<file path="config.mk">
export PLATFORM = ihp-sg13g2
export DESIGN_NAME = ifft_8_stream_flat
export DESIGN_NICKNAME = d
export VERILOG_FILES = /design/src/rtl/ifft_8_stream_if.sv /design/src/rtl/ifft_8_stream.sv /design/src/flat_wrapper.sv
export SDC_FILE = /design/constraint.sdc
export NUM_CORES = 2
export LEC_CHECK = 0
export ABC_AREA = 1
export BUFFER_PORTS_ARGS = -buffer_cell sg13g2_buf_2
export CAP_MARGIN = 20
export CORE_ASPECT_RATIO = 0.7
export CORE_MARGIN = 30
export CORE_UTILIZATION = 45
export DETAILED_ROUTE_END_ITERATION = 10
export HOLD_SLACK_MARGIN = 0.08
export PLACE_DENSITY = 0.68
export REMOVE_ABC_BUFFERS = 1
export SYNTH_ARGS = -nofsm -noshare
export SYNTH_HDL_FRONTEND = slang
export SYNTH_SLANG_ARGS = --single-unit
</file>
<file path="constraint.sdc">
create_clock -name clk -period 9.6 [get_ports clk]
set_clock_uncertainty 0.05 [all_clocks]
set_input_delay 0.96 -clock clk [delete_from_list [all_inputs] [get_ports clk]]
set_output_delay 0.96 -clock clk [all_outputs]
set_load 0.005 [all_outputs]
</file>
<file path="src/rtl/ifft_8_stream_if.sv">
// Sample stream bundle for ifft_8_stream: frequency-domain input side and
// time-domain output side, each a valid/ready channel.
interface ifft_8_stream_if #(
  parameter int W = 8
);
  logic                in_valid;
  logic                in_ready;
  logic signed [W-1:0] in_real;
  logic signed [W-1:0] in_image;
  logic                out_valid;
  logic                out_ready;
  logic signed [W-1:0] out_real;
  logic signed [W-1:0] out_image;
  logic                out_last;

  // Producer of frequency samples / consumer of time samples.
  modport master (
    output in_valid, in_real, in_image, out_ready,
    input  in_ready, out_valid, out_real, out_image, out_last
  );

  // The transform block itself.
  modport slave (
    input  in_valid, in_real, in_image, out_ready,
    output in_ready, out_valid, out_real, out_image, out_last
  );
endinterface

</file>
<file path="src/rtl/ifft_8_stream.sv">
// Streaming 8-point radix-2 inverse FFT. Samples are loaded in bit-reversed
// order, three in-place DIT stages run one per clock (each halving, for 1/8
// overall scaling), then samples are unloaded in natural order.
//
// Handshake: a transfer happens on a rising clk edge where valid and ready are
// both high. A source holds valid and data stable until the transfer; ready
// never depends combinationally on valid in this block.
module ifft_8_stream #(
  parameter int W  = 8,
  parameter int N  = 3,
  parameter int CW = 9
) (
  input  logic           clk,
  input  logic           rst_n,
  ifft_8_stream_if.slave bus,
  output logic           busy,
  output logic [1:0]     dbg_state
);

  localparam int PTS = 1 << N;

  typedef enum logic [1:0] {
    LOAD    = 2'd0,
    COMPUTE = 2'd1,
    UNLOAD  = 2'd2
  } state_t;

  localparam logic signed [W+1:0] SAT_HI = {3'b000, {(W-1){1'b1}}};
  localparam logic signed [W+1:0] SAT_LO = {3'b111, {(W-1){1'b0}}};

  state_t              state, state_nxt;
  logic [2:0]          wr_cnt, wr_cnt_nxt;
  logic [2:0]          rd_cnt, rd_cnt_nxt;
  logic [1:0]          stage, stage_nxt;
  logic signed [W-1:0] buf_re [PTS];
  logic signed [W-1:0] buf_im [PTS];
  logic [4*W-1:0]      bf_res [4];
  logic                in_fire;
  logic                out_fire;

  function automatic logic [2:0] bitrev3(input logic [2:0] k);
    return {k[0], k[1], k[2]};
  endfunction

  // Upper-half ("a") index of butterfly b in stage s.
  function automatic logic [2:0] pair_a(input logic [1:0] s, input logic [1:0] b);
    case (s)
      2'd0:    return {b, 1'b0};
      2'd1:    return {b[1], 1'b0, b[0]};
      default: return {1'b0, b};
    endcase
  endfunction

  // Lower-half ("b") index, always a + 2^s.
  function automatic logic [2:0] pair_b(input logic [1:0] s, input logic [1:0] b);
    case (s)
      2'd0:    return {b, 1'b1};
      2'd1:    return {b[1], 1'b1, b[0]};
      default: return {1'b1, b};
    endcase
  endfunction

  // Twiddle exp(+j*2*pi*m/2^(s+1)) expressed as an index into the eighth-turn table.
  function automatic logic [1:0] tw_idx(input logic [1:0] s, input logic [1:0] b);
    case (s)
      2'd0:    return 2'd0;
      2'd1:    return {b[0], 1'b0};
      default: return b;
    endcase
  endfunction

  function automatic logic signed [CW-1:0] tw_re(input logic [1:0] i);
    case (i)
      2'd0:    return CW'(128);
      2'd1:    return CW'(91);
      2'd2:    return CW'(0);
      default: return CW'(-91);
    endcase
  endfunction

  function automatic logic signed [CW-1:0] tw_im(input logic [1:0] i);
    case (i)
      2'd0:    return CW'(0);
      2'd1:    return CW'(91);
      2'd2:    return CW'(128);
      default: return CW'(91);
    endcase
  endfunction

  function automatic logic signed [W-1:0] sat(input logic signed [W+1:0] v);
    if (v > SAT_HI)      return SAT_HI[W-1:0];
    else if (v < SAT_LO) return SAT_LO[W-1:0];
    else                 return v[W-1:0];
  endfunction

  // One scaled butterfly; returns {a_re, a_im, b_re, b_im}.
  function automatic logic [4*W-1:0] bfly(
    input logic signed [W-1:0]  a_re, a_im, b_re, b_im,
    input logic signed [CW-1:0] t_re, t_im
  );
    logic signed [W+CW:0] br, bi, tr, ti, pr_full, pi_full, pr_sh, pi_sh;
    logic signed [W+1:0]  p_re, p_im, a_xr, a_xi, s_re, s_im, d_re, d_im;
    br      = (W+CW+1)'(b_re);
    bi      = (W+CW+1)'(b_im);
    tr      = (W+CW+1)'(t_re);
    ti      = (W+CW+1)'(t_im);
    // Sum at full width, then a single floor shift back to sample scale.
    pr_full = br * tr - bi * ti;
    pi_full = br * ti + bi * tr;
    pr_sh   = pr_full >>> (CW - 2);
    pi_sh   = pi_full >>> (CW - 2);
    p_re    = pr_sh[W+1:0];
    p_im    = pi_sh[W+1:0];
    a_xr    = (W+2)'(a_re);
    a_xi    = (W+2)'(a_im);
    s_re    = a_xr + p_re;
    s_im    = a_xi + p_im;
    d_re    = a_xr - p_re;
    d_im    = a_xi - p_im;
    return {sat(s_re >>> 1), sat(s_im >>> 1), sat(d_re >>> 1), sat(d_im >>> 1)};
  endfunction

  assign in_fire  = bus.in_valid & bus.in_ready;
  assign out_fire = bus.out_valid & bus.out_ready;

  // All four butterflies of the current stage, evaluated in parallel.
  always_comb begin
    for (int b = 0; b < 4; b++) begin
      bf_res[b] = bfly(buf_re[pair_a(stage, 2'(b))], buf_im[pair_a(stage, 2'(b))],
                       buf_re[pair_b(stage, 2'(b))], buf_im[pair_b(stage, 2'(b))],
                       tw_re(tw_idx(stage, 2'(b))), tw_im(tw_idx(stage, 2'(b))));
    end
  end

  // Sample buffer: bit-reversed writes while loading, in-place stage updates while computing.
  always_ff @(posedge clk) begin
    if (in_fire) begin
      buf_re[bitrev3(wr_cnt)] <= bus.in_real;
      buf_im[bitrev3(wr_cnt)] <= bus.in_image;
    end else if (state == COMPUTE) begin
      for (int b = 0; b < 4; b++) begin
        buf_re[pair_a(stage, 2'(b))] <= bf_res[b][4*W-1:3*W];
        buf_im[pair_a(stage, 2'(b))] <= bf_res[b][3*W-1:2*W];
        buf_re[pair_b(stage, 2'(b))] <= bf_res[b][2*W-1:W];
        buf_im[pair_b(stage, 2'(b))] <= bf_res[b][W-1:0];
      end
    end
  end

  // Control registers: state and the three counters.
  always_ff @(posedge clk or negedge rst_n) begin
    if (!rst_n) begin
      state  <= LOAD;
      wr_cnt <= 3'd0;
      rd_cnt <= 3'd0;
      stage  <= 2'd0;
    end else begin
      state  <= state_nxt;
      wr_cnt <= wr_cnt_nxt;
      rd_cnt <= rd_cnt_nxt;
      stage  <= stage_nxt;
    end
  end

  // Next-state logic: load 8, compute 3 stages, unload 8.
  always_comb begin
    state_nxt  = state;
    wr_cnt_nxt = wr_cnt;
    rd_cnt_nxt = rd_cnt;
    stage_nxt  = stage;
    case (state)
      LOAD: begin
        if (in_fire) begin
          wr_cnt_nxt = wr_cnt + 3'd1;
          if (wr_cnt == 3'd7) begin
            state_nxt = COMPUTE;
            stage_nxt = 2'd0;
          end
        end
      end
      COMPUTE: begin
        stage_nxt = stage + 2'd1;
        if (stage == 2'd2) begin
          state_nxt = UNLOAD;
          stage_nxt = 2'd0;
        end
      end
      UNLOAD: begin
        if (out_fire) begin
          rd_cnt_nxt = rd_cnt + 3'd1;
          if (rd_cnt == 3'd7) begin
            state_nxt  = LOAD;
            wr_cnt_nxt = 3'd0;
            rd_cnt_nxt = 3'd0;
          end
        end
      end
      default: state_nxt = LOAD;
    endcase
  end

  // Outputs follow state directly; data is forced to zero when not valid.
  always_comb begin
    bus.in_ready  = (state == LOAD);
    bus.out_valid = (state == UNLOAD);
    bus.out_last  = (state == UNLOAD) && (rd_cnt == 3'd7);
    bus.out_real  = (state == UNLOAD) ? buf_re[rd_cnt] : '0;
    bus.out_image = (state == UNLOAD) ? buf_im[rd_cnt] : '0;
    busy          = (state != LOAD);
    dbg_state     = state;
  end

endmodule

</file>
<file path="src/flat_wrapper.sv">
// flat-port wrapper written by rule: the top's interface ports become plain ports
module ifft_8_stream_flat 
#(
  parameter int W  = 8,
  parameter int N  = 3,
  parameter int CW = 9
)
  (clk, rst_n, busy, dbg_state, bus_in_valid, bus_in_real, bus_in_image, bus_out_ready, bus_in_ready, bus_out_valid, bus_out_real, bus_out_image, bus_out_last);
  ifft_8_stream_if #(.W(W)) bus_i ();
  input  logic clk;
  input  logic rst_n;
  output logic busy;
  output logic [1:0] dbg_state;
  input wire logic [$bits(bus_i.in_valid)-1:0] bus_in_valid;
  input wire logic [$bits(bus_i.in_real)-1:0] bus_in_real;
  input wire logic [$bits(bus_i.in_image)-1:0] bus_in_image;
  input wire logic [$bits(bus_i.out_ready)-1:0] bus_out_ready;
  output wire logic [$bits(bus_i.in_ready)-1:0] bus_in_ready;
  output wire logic [$bits(bus_i.out_valid)-1:0] bus_out_valid;
  output wire logic [$bits(bus_i.out_real)-1:0] bus_out_real;
  output wire logic [$bits(bus_i.out_image)-1:0] bus_out_image;
  output wire logic [$bits(bus_i.out_last)-1:0] bus_out_last;
  assign bus_i.in_valid = bus_in_valid;
  assign bus_i.in_real = bus_in_real;
  assign bus_i.in_image = bus_in_image;
  assign bus_i.out_ready = bus_out_ready;
  assign bus_in_ready = bus_i.in_ready;
  assign bus_out_valid = bus_i.out_valid;
  assign bus_out_real = bus_i.out_real;
  assign bus_out_image = bus_i.out_image;
  assign bus_out_last = bus_i.out_last;
  ifft_8_stream #(.W(W), .N(N), .CW(CW)) u_core (.clk(clk), .rst_n(rst_n), .bus(bus_i), .busy(busy), .dbg_state(dbg_state));
endmodule
</file>
Word-level counts from Yosys, hierarchy flattened

Memories as Yosys holds them, arrays and structs flattened.
Cells that the tools add are included.

Register bits: 10
Memory bits (writable): 128
Input bits: 20
Output and inout bits: 22
Word-level logic and storage cells: 201
Memories: 2

Memory list:

| name          | depth | width | read ports | clocked after Yosys merged registers in | write ports | RTL line            | text |
|---|---|---|---|---|---|---|---|
| u_core.buf_im | 8     | 8     | 9          | 0                                       | 8           | ifft_8_stream.sv:36 | `logic signed [W-1:0] buf_im [PTS];` |
| u_core.buf_re | 8     | 8     | 9          | 0                                       | 8           | ifft_8_stream.sv:35 | `logic signed [W-1:0] buf_re [PTS];` |

Add/subtract/negate cells: 25
$mul: 12
Order comparisons: 32
Equal/unequal tests: 17
Mux-type cells: 91
Bitwise logic cells: 2
Reduce and logical (&&, ||, !) cells: 16

Operator list:

| cell               | number |
|---|---|
| $mux 8             | 36 |
| $mul 8x9->17       | 12 |
| $gt 9x8->1 const B | 12 |
| $lt 9x8->1 const B | 12 |
| $pmux 9 s3         | 3 |
| $mux 3             | 24 |
| $add 8x10->10      | 6 |
| $sub 8x10->10      | 6 |
| $add 17x17->17     | 3 |
| $sub 17x17->17     | 3 |
| $pmux 8 s2         | 3 |
| $gt 8x8->1 const B | 4 |
| $lt 8x8->1 const B | 4 |
| $mux 2             | 11 |
| $add 8x8->9        | 2 |
| $pmux 3 s2         | 3 |
| $sub 8x8->9        | 2 |
| $reduce_or 8->1    | 2 |
| $pmux 2 s2         | 3 |
| $eq 2x1->1 const B | 5 |
| $eq 2x2->1 const B | 5 |
| $logic_not 2->1    | 5 |
| $ne 2x2->1 const B | 5 |
| $mux 1             | 7 |
| 12 further kinds   | 17 |

Logic depth before layout (Yosys ltp)

Word-level depth: 11
Gate-level depth with buffers: 53

Least setup slack after synthesis

No wires, ideal clock.

Path kind: register to register
Start: register u_core.stage[1]
End: memory u_core.buf_re[5][6]
Library setup time: 118 ps
Data arrival time: 3367 ps
Data required time: 9432 ps
Path slack: 6065 ps
Stages on the path, launching flop included: 38
Buffers on the path: 7
Clock period less this slack: 3535 ps
Cells stage by stage: dfrbpq_1 > buf_16 > buf_16 > buf_16 > nor2_2 > buf_8 > a21oi_2 > buf_8 > a21oi_2 > nand2_2 > o21ai_1 > inv_2 > o21ai_1 > xor2_1 > xnor2_1 > xnor2_1 > xnor2_1 > xnor2_1 > [2 not listed] > xor2_1 > nand3_1 > nand2_2 > nand2_2 > o21ai_1 > nand2_2 > xnor2_1 > nor2_2 > nor2_2 > inv_4 > nand3_1 > buf_4 > buf_16 > nand3_1 > nand2_1 > nand2_1 > nand2_2 > nand2_2

RTL lines:

| what                   | RTL line             | text |
|---|---|---|
| start, declared        | ifft_8_stream.sv:34  | `logic [1:0] stage, stage_nxt;` |
| start signal, assigned | ifft_8_stream.sv:161 | `stage <= stage_nxt;` |
| end, declared          | ifft_8_stream.sv:35  |  |

==> parameters.txt <==
Parameter                              Value

Finish
  Fraction of layout cells with a size suffix above 1    0.0981
  Net count, final    around 5.2k
  Area grow syn2layout    -0.349%
  Number of inserted diodes    0
  Non-filler cells, final    between 5k and 6k

Placement
  Number of port buffers    41
  Placed Cells incl. Taps    a little over 5k
  Post-DP HPWL    between 100000 and 150000 um
  Placer Congestion    ~0.54

Synth
  Number of unique standard cell types used by synthesis    between 40 and 50
  Seq/Total Area, Yosys    0.124
  Combined area of all synthesized cells    54500 um^2
  Most used DFF post-synth    dfrbpq_1
  Flip-flop and latch count after synthesis    between 100 and 150
  Post-synth top area share    0.138
  Most common cell in the synthesized netlist    nand2_1
  Top cell type by total area after synthesis    nand2_1
  Synth cell count leaders    1037 x nand2_1, 538 x inv_1, 442 x nor2_1, 399 x xnor2_1, 387 x a21oi_1
  Leading cell types by total area after synthesis    nand2_1 14%, dfrbpq_1 12%, xnor2_1 11%, a21oi_1 6.4%, nand3_1 6.3%
  Number of instances in the synthesized netlist    between 5k and 6k
  Mean instance size in the synthesized netlist    around 11 um^2
  Count of warnings emitted by yosys    1

Critical path
  Launching instance or port of the critical path    u_core.stage[1]
  Critical Path Start Type    flip-flop
  Required time of the worst setup path    between 9 and 10 ns
  Largest stage delay on the critical path    roughly 0.34 ns
  Critical path class    reg2reg
  Maximum fanout along the worst path    8
  CP arrival    5.76 ns
  Most used cell along the critical path    nand2_1
  Worst Reg2Reg Path Length in Cells    39
  Register-to-register setup slack    approximately 4.0 ns
  Endpoint class of the critical path    flip-flop
  Crit path to    u_core.buf_re[5][5]
  Critical register-to-register path endpoint    u_core.buf_re[5][5]
  R2r startpoint    u_core.stage[1]
  Highest-delay cell along the critical path    nor2_1

Clock tree
  Worst-path clk slew    0.02 ns
  Number of CTS-inserted buffers    49
  Number of H-tree branching levels    5
  Count of cells resized by post-cts repair    0
  TritonCTS sink count    about 140
  Buffers from clock root to sink, at most    3
  Worst-skew pair later-pin latency    around 0.3 ns
  Number of setup buffers added after CTS    0
  Number of hold buffers added after cts    0
  Root Driver    buf_16
  TritonCTS clock tree    done

Routing
  Metal3 routed WL    76000 um
  Wire length per cell after detailed routing    27.3 um
  Detailed-router iteration count before antenna repair    5
  Vias per std cell    a little over 6
  Wl on Metal2    roughly 57000 um
  Antenna violation net count after detailed routing    0
  Wire length after detailed routing    142000 um
  Iteration-0 DRC Markers    1971
  DRC Markers    0
  Vias post-DR    ~32k
  Routed wire length on Metal4    approximately 7300 um

Floorplan
  Height of the die    351 um
  Tap cell count    0
  Rows    76
  Die Footprint    167000 um^2
  Placeable core region    about 120000 um^2
  Starting density of the core    0.457
  X dimension of the die    about 480 um
  Number of primary I/O pins    42

Global route
  Overflow after GRT    0
  Via count of the first global-routing pass    31.4k
  Pin count of the biggest net entering global routing    17
  First-pass GRT wire length    211000 um
  Antenna violations before repair    0
  All-Layer GR Usage    0.106

STA
  Pins over their slew limit    0
  Final count of hold timing violations    0
  Worst slew margin    0.756
  Least-Margin Pin Slew    slightly above 0.6 ns
  Total Neg Setup Slack    0 ns
  Number of max-fanout violations in the final report    1
  Min Tclk post-route    5.64 ns
  Period Utilization, post-route    0.587
  Setup violators final    0
  Top achievable clock speed    0.177 GHz
  Unrepaired setup endpoints after global routing    false

Run
  Max-cap viol count    0

Worst hold path
  Hold crit path type    reg2reg

Run status
  Outcome    finished with violations
  Failing checks    fanout limit
-- state kept, by name, summed over array words and instances (netlist names) --
register          count
u_core.rd_cnt         3
u_core.buf_im        64
u_core.dbg_state      2
u_core.stage          2
u_core.buf_re        64
u_core.wr_cnt         3
-- layout make-up --
| cell class | count | area (um^2) |
|---|---|---|
| Clock buffer | 49 | 2220 |
| Timing Repair Buffer | 227 | 1720 |
| Fill cell | 7811 | 65100 |
| Clock inverter | 10 | 54.4 |
| Inverter | 590 | 3400 |
| Sequential cell | 138 | 6760 |
| Multi-Input combinational cell | 4057 | 39300 |
| Tie cell | 128 | 929 |
-- cells in the final DEF, fill, tap and decap left out, types with 34 or more instances in the layout --
cell      Yosys  final
nand2_1    1037   1037
inv_1       538    548
nor2_1      442    442
xnor2_1     399    399
a21oi_1     387    387
nand3_1     380    380
nand2_2     274    274
o21ai_1     255    255
xor2_1      219    219
buf_1       169    186
dfrbpq_1    138    138
tiehi         1    128
nand2b_1    120    120
nor2b_1      98     98
a22oi_1      93     93
a221oi_1     84     84
and2_1       61     61
buf_16       37     49
a21o_1       41     41
buf_2        44     41
nor2_2       39     39
inv_2        37     37
a21oi_2      34     34
-- metrics by stage --
stage	worst slack [ns]	hold slack, ns	instance area (um^2)	utilization
2_1_floorplan	3.35	0.231	50300	-
3_3_place_gp	4.39	0.247	52100	0.436
3_5_place_dp	4.14	0.252	52100	0.436
4_1_cts	4.11	0.259	54300	0.455
5_1_grt	3.47	0.274	54300	0.455
6_report	3.96	0.254	54300	0.455
-- routing by layer --
metal | vias to the layer above | global-route usage | share of wire
Metal2 | 14633 | 0.204 | 0.40
Metal5 | - | 0.00342 | 0.014
Metal1 | 16327 | - | -
Metal4 | 122 | 0.00273 | 0.052
Metal3 | 1237 | 0.213 | 0.53
-- worst min path at each step --
stage | end | slack, ns | start | depth (start not counted)
after floorplan | u_core.buf_im[1][0] | 0.23 | u_core.buf_im[1][0] | 2
after global placement | u_core.buf_im[1][6] | 0.25 | u_core.buf_im[1][6] | 2
after detailed placement | u_core.buf_im[1][0] | 0.25 | u_core.buf_im[1][0] | 2
after CTS | u_core.buf_im[1][6] | 0.26 | u_core.buf_im[1][6] | 2
after global routing | u_core.buf_im[1][0] | 0.27 | u_core.buf_im[1][0] | 2
final | u_core.buf_im[1][6] | 0.25 | u_core.buf_im[1][6] | 2
-- critical path: cells and delay by family (launching register included) --
kind	cells	cell delay, ns
AOI/OAI and AO/OA	4	0.62
xor gates and xnor gates	3	0.44
DFF	1	0.29
and+or+nand+nor	23	2.67
buffers and inverters	9	1.43
-- kinds of logic (layout without fill, tap and decap cells) --
kind of cell           after synthesis  in the layout  synth area share
buffers and inverters              937            876             0.156
AND/OR/NAND/NOR                   2543           2543             0.388
other                                1            128          0.000133
multiplexers                         2              2          0.000665
AO/OA/AOI/OAI                      894            894             0.166
XOR/XNOR                           618            618             0.164
flip-flops                         138            138             0.124
Power is not shown: default switching activity piles up to over one toggle a cycle in this logic, so the estimate is an artifact.
